--- config.mk ---
export PLATFORM = asap7
export DESIGN_NAME = pipelined_addsub
export DESIGN_NICKNAME = d
export VERILOG_FILES = /design/src/rtl/pipelined_addsub.sv
export SDC_FILE = /design/constraint.sdc
export NUM_CORES = 1
export LEC_CHECK = 0
export ABC_AREA = 1
export BUFFER_PORTS_ARGS = -buffer_cell BUFx2_ASAP7_75t_R
export CAP_MARGIN = 10
export CELL_PAD_IN_SITES_DETAIL_PLACEMENT = 2
export CELL_PAD_IN_SITES_GLOBAL_PLACEMENT = 2
export CORE_MARGIN = 0.75
export CORE_UTILIZATION = 35
export CORNER = TC
export CTS_CLUSTER_SIZE = 25
export DETAILED_ROUTE_END_ITERATION = 10
export GPL_TIMING_DRIVEN = 1
export HOLD_SLACK_MARGIN = 3.0
export PLACE_DENSITY = 0.82
export SETUP_SLACK_MARGIN = 50.0
export SYNTH_ARGS = -nofsm -noshare
export SYNTH_HDL_FRONTEND = slang
export SYNTH_SLANG_ARGS = --single-unit
export TNS_END_PERCENT = 1
--- constraint.sdc ---
# times in ps, capacitances in fF
create_clock -name clock -period 320 [get_ports clock]
set_input_delay 32 -clock clock [delete_from_list [all_inputs] [get_ports clock]]
set_output_delay 32 -clock clock [all_outputs]
set_load 1 [all_outputs]
--- src/rtl/pipelined_addsub.sv ---
// pipelined_addsub: STAGES-deep add/sub pipeline, one carry-chained slice per stage, valid/ready handshake.
// Optional saturation on signed overflow when ADDSUB_SATURATE_EN is defined (adds the sat input).
module pipelined_addsub #(
  parameter int WIDTH  = 32,
  parameter int STAGES = 4
) (
  input  logic             clock,
  input  logic             clear,
  input  logic             in_valid,
  output logic             in_ready,
  input  logic [WIDTH-1:0] a,
  input  logic [WIDTH-1:0] b,
  input  logic             sub,
  input  logic             cin,
`ifdef ADDSUB_SATURATE_EN
  input  logic             sat,
`endif
  output logic             out_valid,
  input  logic             out_ready,
  output logic [WIDTH-1:0] result,
  output logic             carry_out,
  output logic             overflow,
  output logic             zero,
  output logic             negative
);
  localparam int SW = WIDTH / STAGES;
  localparam int L  = STAGES - 1;
  localparam int M  = WIDTH - 1;
  logic [WIDTH-1:0] ar [STAGES];
  logic [WIDTH-1:0] br [STAGES];
  logic [WIDTH-1:0] sr [STAGES];
  logic [WIDTH-1:0] ai [STAGES];
  logic [WIDTH-1:0] bi [STAGES];
  logic [WIDTH-1:0] si [STAGES];
  logic [WIDTH-1:0] ns [STAGES];
  logic [STAGES-1:0] vr, cr, vi, ci, nc;
  logic [SW:0] t;
  logic adv, ov;
  logic [WIDTH-1:0] fin;
`ifdef ADDSUB_SATURATE_EN
  logic [STAGES-1:0] satr, sati;
`endif
  // Stage k sees stage k-1's registers; stage 0 sees the operands with b already inverted for subtract.
  always_comb begin
    ai[0] = a;
    bi[0] = sub ? ~b : b;
    si[0] = '0;
    ci[0] = sub | cin;
    vi[0] = in_valid;
`ifdef ADDSUB_SATURATE_EN
    sati[0] = sat;
`endif
    for (int k = 1; k < STAGES; k++) begin
      ai[k] = ar[k-1];
      bi[k] = br[k-1];
      si[k] = sr[k-1];
      ci[k] = cr[k-1];
      vi[k] = vr[k-1];
`ifdef ADDSUB_SATURATE_EN
      sati[k] = satr[k-1];
`endif
    end
    t = '0;
    for (int k = 0; k < STAGES; k++) begin
      t = {1'b0, ai[k][k*SW +: SW]} + {1'b0, bi[k][k*SW +: SW]} + {{SW{1'b0}}, ci[k]};
      ns[k] = si[k];
      ns[k][k*SW +: SW] = t[SW-1:0];
      nc[k] = t[SW];
    end
  end
  always_ff @(posedge clock) begin
    if (adv) begin
      vr <= vi;
      cr <= nc;
      ar <= ai;
      br <= bi;
      sr <= ns;
`ifdef ADDSUB_SATURATE_EN
      satr <= sati;
`endif
    end
    if (clear) vr <= '0;
  end
  always_comb begin
    out_valid = vr[L];
    adv       = ~vr[L] | out_ready;
    in_ready  = adv;
    ov        = (ar[L][M] == br[L][M]) & (sr[L][M] != ar[L][M]);
`ifdef ADDSUB_SATURATE_EN
    fin       = (satr[L] & ov) ? {ar[L][M], {M{~ar[L][M]}}} : sr[L];
`else
    fin       = sr[L];
`endif
    result    = out_valid ? fin : '0;
    carry_out = out_valid & cr[L];
    overflow  = out_valid & ov;
    zero      = out_valid & (fin == '0);
    negative  = out_valid & fin[M];
  end
endmodule

==> results of run 1 <==
power by group through the flow:
stage | combinational (mW) | sequential (mW) | clock (mW)
after floorplan | 0.450 | 1.07 | 0
after global placement | 0.501 | 1.08 | 0
after detailed placement | 0.509 | 1.09 | 0
after CTS | 0.603 | 1.05 | 0.599
after global routing | 0.656 | 1.06 | 0.619
final | 0.621 | 1.05 | 0.589
timing repair:
action / CTS / global route
setup endpoints to repair: 66 / 105
setup buffers: 24 / 2
resized for setup: 9 / 44
endpoints found under the hold margin: 55 / 0
pin swaps: 4 / 33
hold buffers: 128 / 0
gates cloned: 1 / 0
layer usage:
layer  vias to the layer above  GRT usage, %  part of all wire (%)
M7                           -             0                     0
M6                           0             0                     0
M5                           0          2.01                   2.4
M4                          74          1.79                   4.0
M3                         219          17.4                    51
M2                        4733          17.8                    42
M1                        3508             -                     -
state kept, by name (all words and copies together), names as in the netlist:
signal / flops
ar: 1
bi: 48
cr: 4
br: 1
ns: 48
ai: 48
vr: 4
fin: 32
critical path: cells and delay by family, from the launching register on:
family                 cells  cell delay [ps]
AND/OR/NAND/NOR            2               87
flip-flops                 1               71
buffers and inverters      2               67
AO/OA/AOI/OAI              1               23
stage by stage:
step	util, %	power, mW
after floorplan	-	1.52
after global routing	43.7	2.34
after global placement	38.1	1.59
final	43.7	2.26
after CTS	43.1	2.25
after detailed placement	38.1	1.60
cell type report:
class | count | area [um^2] | share of cell area [%]
timing repair inverter | 1 | 0.0875 | 0.0558
clock inverter | 8 | 1.50 | 0.959
timing repair buffer | 278 | 21.9 | 14.0
inverter | 96 | 4.46 | 2.85
tap | 140 | 4.08 | 2.61
clock buffer | 22 | 4.59 | 2.93
sequential | 186 | 54.3 | 34.6
multi-input combinational | 618 | 65.8 | 42.0
logic make-up (layout without fill, tap and decap cells):
kind of cell / Yosys count / count (layout) / share of synthesized area [%]
AOI/OAI and AO/OA: 283 / 283 / 22.0
and+or+nand+nor: 259 / 259 / 18.5
DFF: 186 / 186 / 42.9
buffers and inverters: 149 / 405 / 6.54
xor gates and xnor gates: 64 / 64 / 8.19
adders and majority gates: 12 / 12 / 1.88
synth_stat cells (all sizes together):
| cell | number |
|---|---|
| NAND3 | 3 |
| INV | 96 |
| OA21 | 11 |
| AOI22 | 4 |
| AO22 | 3 |
| AND2 | 22 |
| OA211 | 3 |
| XOR2 | 57 |
| DFFHQN | 186 |
| OAI21 | 61 |
| NOR2 | 176 |
| OR2 | 2 |
| AO21 | 183 |
| AOI21 | 15 |
| MAJ | 1 |
| AND4 | 8 |
| FA | 11 |
| NOR3 | 3 |
| OAI22 | 3 |
| AND5 | 2 |
| OR3 | 2 |
| AND3 | 4 |
| NAND2 | 37 |
| BUF | 53 |
| XNOR2 | 7 |
path summary, 6_finish.rpt:
check	start	cells past startpoint	to
setup / recovery	vr[3]	5	ai[73]
hold / removal	a[6]	4	cr[0]
setup reg to reg	vr[3]	5	ai[73]
hold reg to reg	bi[60]	1	bi[60]
==> metrics.cfg, run 1 <==
[outcome]
outcome = finished, violations left
failed_checks = negative setup slack

[synthesis]
yosysTopAreaCell = DFFHQNx1
postSynthNetCount = 1034
ys_seq_area_share_pct = 42.9
synth_cells = 953
yosys.area.top_type_share_pct = 42.9
yosysWarnings = 1
mappedNetlistArea_um2 = 126
postSynthRegisterBits = 186
synth_area_leaders = DFFHQNx1 43%, AO21x1 13%, NOR2x1 12%, XOR2x2 6.9%, OAI21x1 5.6%
synth.avg_cell_area_um2 = 0.133
yosys.cell_types.count = 32

[placed_design]
place_hpwl_mm = 1.72
numPortBuffers = 107
routability_driven_placement_congestion_ratio = 0.543
post-place-cells = 1164
worst_setup_timing_slack_at_the_placement_stage_ps = 4.64
placedInstanceArea_um2 = 136

[sta]
max_freq_mhz = 3010
final.period_utilization_pct = 104
final.setup.tns_ps = -121
worst_margin_slew_ps = 251
fin_hold_ws_ps = 7.34
final_number_of_max_transition_violations = 0
rsz0062_at_grt = true
finalSetupViolations = 13
final_hold_viol_count = 0
clock-skew-final_ps = 7.18
postLayoutSetupSlackWorst_ps = -12.2
period_minus_slack_ps = 332
slew_headroom_pct = 21.6

[power]
power.net_switching_mw = 0.673
switching_share_pct = 29.8
internal_power_mw = 1.59
cellPowerDensity_mw_per_mm2 = 14400
seqPwrFrac_pct = 46.5
comb_power_share_pct = 27.4
worst_ir_drop_vdd_v = 0.00399
p_leak_nw = 129
clkPwrFrac_pct = 26.0

[setup_path]
setup.worst_path.end_class = flop
cpMaxStageDelayCell = DFFHQNx2
path_max_fanout = 119
timing.critical_path.arrival_ps = 411
required_ps = 399
path_class = reg -> reg
ff2ff_setup_slack_ps = -12
crit_path_start_kind = flop
slowest_delay_ps = 71
crit_path_cell_trace = NOR2x2 > BUFx3 > BUFx24 > AND2x4 > AO21x1

[clock_tree]
cts.sink_count = 186
clkTransAtPathRegs_ps = 17
insertion_delay_ps = 88
cts-root-to-sink-buffers = 2
clock_tree_from_tritoncts = built
number_of_buffers_created_by_cts = 17
clk_root_buffer_cell = BUFx4
htreeDepth = 4

[cells_and_area]
post_route_cells_drive_above_1_share_pct = 37.3
fin_area_um2 = 157
layout.cells.non_filler = 1349
synthToLayoutAreaGrowth_pct = 24.0
num_antenna_cells = 0
final_cell_mix = 235 x BUFx2, 185 x DFFHQNx1, 181 x AO21x1
num-nets-final = 1279
n_fill_cell = 2175
final_common_cell = BUFx2

[global_route]
grt_max_degree = 120
vias_in_the_first_global_route = 8843
grt_pass1_wl_mm = 4.33
grt_use_total_pct = 8.09
overflow = 0

[drt]
detail_route.vias_per_cell = 6.33
vias = 8534
drt-pass1-iter-count = 3
first_iter_violations = 122
detailroute.wirelength.m3_mm = 1.39
route.detailed.drc = 0
wire_length_per_cell_um = 2.02
route.m4.wl_um = 108
drt.antenna.violating_nets = 0
routedLengthm2_mm = 1.15
drt_wl_total_mm = 2.72

[floorplanning]
core_um2 = 358
number_of_primary_i_o_pins = 108
die_area_um2 = 420
fp-row-count = 70
initial_utilization_pct = 35.3
die_h_um = 20.5
chipWidth_um = 20.5

[flow_run]
cap_viol_max_count = 0

[worst_hold_path]
timing.hold.worst.class = in -> reg

Note: power is estimated with default switching activity, not from simulation.
==> run 2, diff against run 1 <==
- CORE_MARGIN: 0.75 -> not set
==> run 2 against run 1 <==
  * The run now ends clean
  * Die area up 4.9%
  * Cell area about the same
  * Maximum frequency is 4.8% higher
  * Non-clock buffer count down 5
  * Clock power increased by 14%
  * Flip-flop and latch count stayed put
  * Core utilization about the same
  * Global-route usage fell by 0.24 points
  * Cell count down 0.22%
  * Clock skew fell by 1.7 ps
  * Largest cell class unchanged
==> metrics.cfg, run 2 (same netlist as run 1, synthesis figures left out) <==
[sta]
postLayoutSetupSlackWorst_ps = 3.05
final_hold_viol_count = 0
final_number_of_max_transition_violations = 0
finalSetupViolations = 0
slew_headroom_pct = 35.1
clock-skew-final_ps = 5.51
final.period_utilization_pct = 99.0
rsz0062_at_grt = true
max_freq_mhz = 3160
worst_margin_slew_ps = 208
final.setup.tns_ps = 0
period_minus_slack_ps = 317

[cells_and_area]
num-nets-final = 1274
synthToLayoutAreaGrowth_pct = 24.0
final_util_pct = 43.7
num_antenna_cells = 0
final_cell_mix = 238 x BUFx2, 185 x DFFHQNx1, 181 x AO21x1
fin_area_um2 = 157
post_route_cells_drive_above_1_share_pct = 35.9
final_common_cell = BUFx2

[setup_path]
crit_path_start_kind = flop
required_ps = 288
cpMaxStageDelayCell = DFFHQNx2
crit_path_cell_trace = BUFx16f > INVx8 > AND3x1 > AND5x1 > BUFx3
setup.worst_path.end_class = output pin
slowest_delay_ps = 75
path_class = reg -> out
timing.critical_path.arrival_ps = 285
crit-reg2reg-launch = bi[24]
cp-startpoint = vr[3]
path_max_fanout = 3

[clock_tree]
clock_tree_from_tritoncts = built
number_of_buffers_created_by_cts = 17
insertion_delay_ps = 87
cts.sink_count = 186
clkTransAtPathRegs_ps = 17
clk_root_buffer_cell = BUFx4
cts-root-to-sink-buffers = 2
htreeDepth = 4

[drt]
wire_length_per_cell_um = 2.03
drt-pass1-iter-count = 3
route.m4.wl_um = 127
drt.antenna.violating_nets = 0
drt_wl_total_mm = 2.73
route.detailed.drc = 0
routedLengthm2_mm = 1.12
dr.max_layer_used = M5
detailroute.wirelength.m3_mm = 1.40
first_iter_violations = 149
detail_route.vias_per_cell = 6.25
vias = 8410

[power]
total_power_consumption_mw = 2.31
worst_ir_drop_vdd_v = 0.00581
p_leak_nw = 132
cellPowerDensity_mw_per_mm2 = 14800

[global_route]
grt_pass1_wl_mm = 4.38
vias_in_the_first_global_route = 8772
grt_max_degree = 120
overflow = 0
grt_use_total_pct = 7.85

[floorplanning]
number_of_primary_i_o_pins = 108
initial_utilization_pct = 35.3
chipWidth_um = 21.0
die_h_um = 21.0
core_um2 = 358
die_area_um2 = 441
fp-row-count = 70

[placed_design]
worst_setup_timing_slack_at_the_placement_stage_ps = 7.48
place_hpwl_mm = 1.72
routability_driven_placement_congestion_ratio = 0.527
placedInstanceArea_um2 = 137
numPortBuffers = 107

[flow_run]
cap_viol_max_count = 0

[worst_hold_path]
hold_path_startpoint = b[31]
timing.hold.worst.class = in -> reg

[outcome]
outcome = complete, no violations

## run 2: cell types whose count changed in the layout (fill, tap and decap cells not counted), moves of 3 or more
| cell | delta |
|---|---|
| BUFx24 | +3 |
| NOR2x1 | +13 |
| NOR2x2 | -13 |
| BUFx2 | +3 |
| BUFx3 | -10 |
| BUFx4f | +4 |
## run 2: area by class of cell
cell class	count	area, um^2
Timing Repair inverter	1	0.0875
Multi-Input combinational cell	618	65.1
Sequential cell	186	54.3
Inverter	96	4.52
Clock inverter	3	0.496
Timing Repair Buffer	273	21.8
Fill cell	2204	202
Tap cell	140	4.08
Clock buffer	29	6.24
## run 2: metal layers
layer / track usage (%) / up-vias
M7: 0 / -
M5: 2.23 / 0
M3: 16.9 / 223
M2: 16.8 / 4607
M4: 2.08 / 80
M1: - / 3500
M6: 0 / 0
## run 2: report_power, final
group	total, mW	switching (mW)	internal (mW)	leakage [nW]
Combinational	0.588	0.274	0.314	79.3
Sequential	1.06	0.117	0.938	42.8
Clock	0.669	0.258	0.411	9.71
## run 2: timing repair
action / in CTS / in global routing
setup buffers: 16 / 2
hold buffers: 128 / 2
pin swaps: 40 / 42
gates cloned: 2 / 0
endpoints found under the hold margin: 56 / 2
resized for setup: 27 / 21
setup endpoints to repair: 92 / 100
## run 2: final timing paths
path / cells after the start / end / slack [ps]
worst max-delay path: 5 / zero / 3
worst min-delay path: 4 / bi[95] / 10
worst max register to register: 11 / fin[29] / 5
worst min register to register: 1 / vr[2] / 49
## run 2: worst max-delay path: cells and delay by family (launching register included)
family	cells	cell delay (ps)
flip-flops	1	75
AND/OR/NAND/NOR	2	63
buffers and inverters	3	58
## run 2: through the flow
| stage | cells | hold WS (ps) |
|---|---|---|
| global placement | 1164 | 47.4 |
| detailed placement | 1164 | 47.0 |
| finish | 1346 | 9.81 |
| floorplan | 953 | 26.7 |
| global route | 1346 | 4.37 |
| CTS | 1342 | 3.36 |
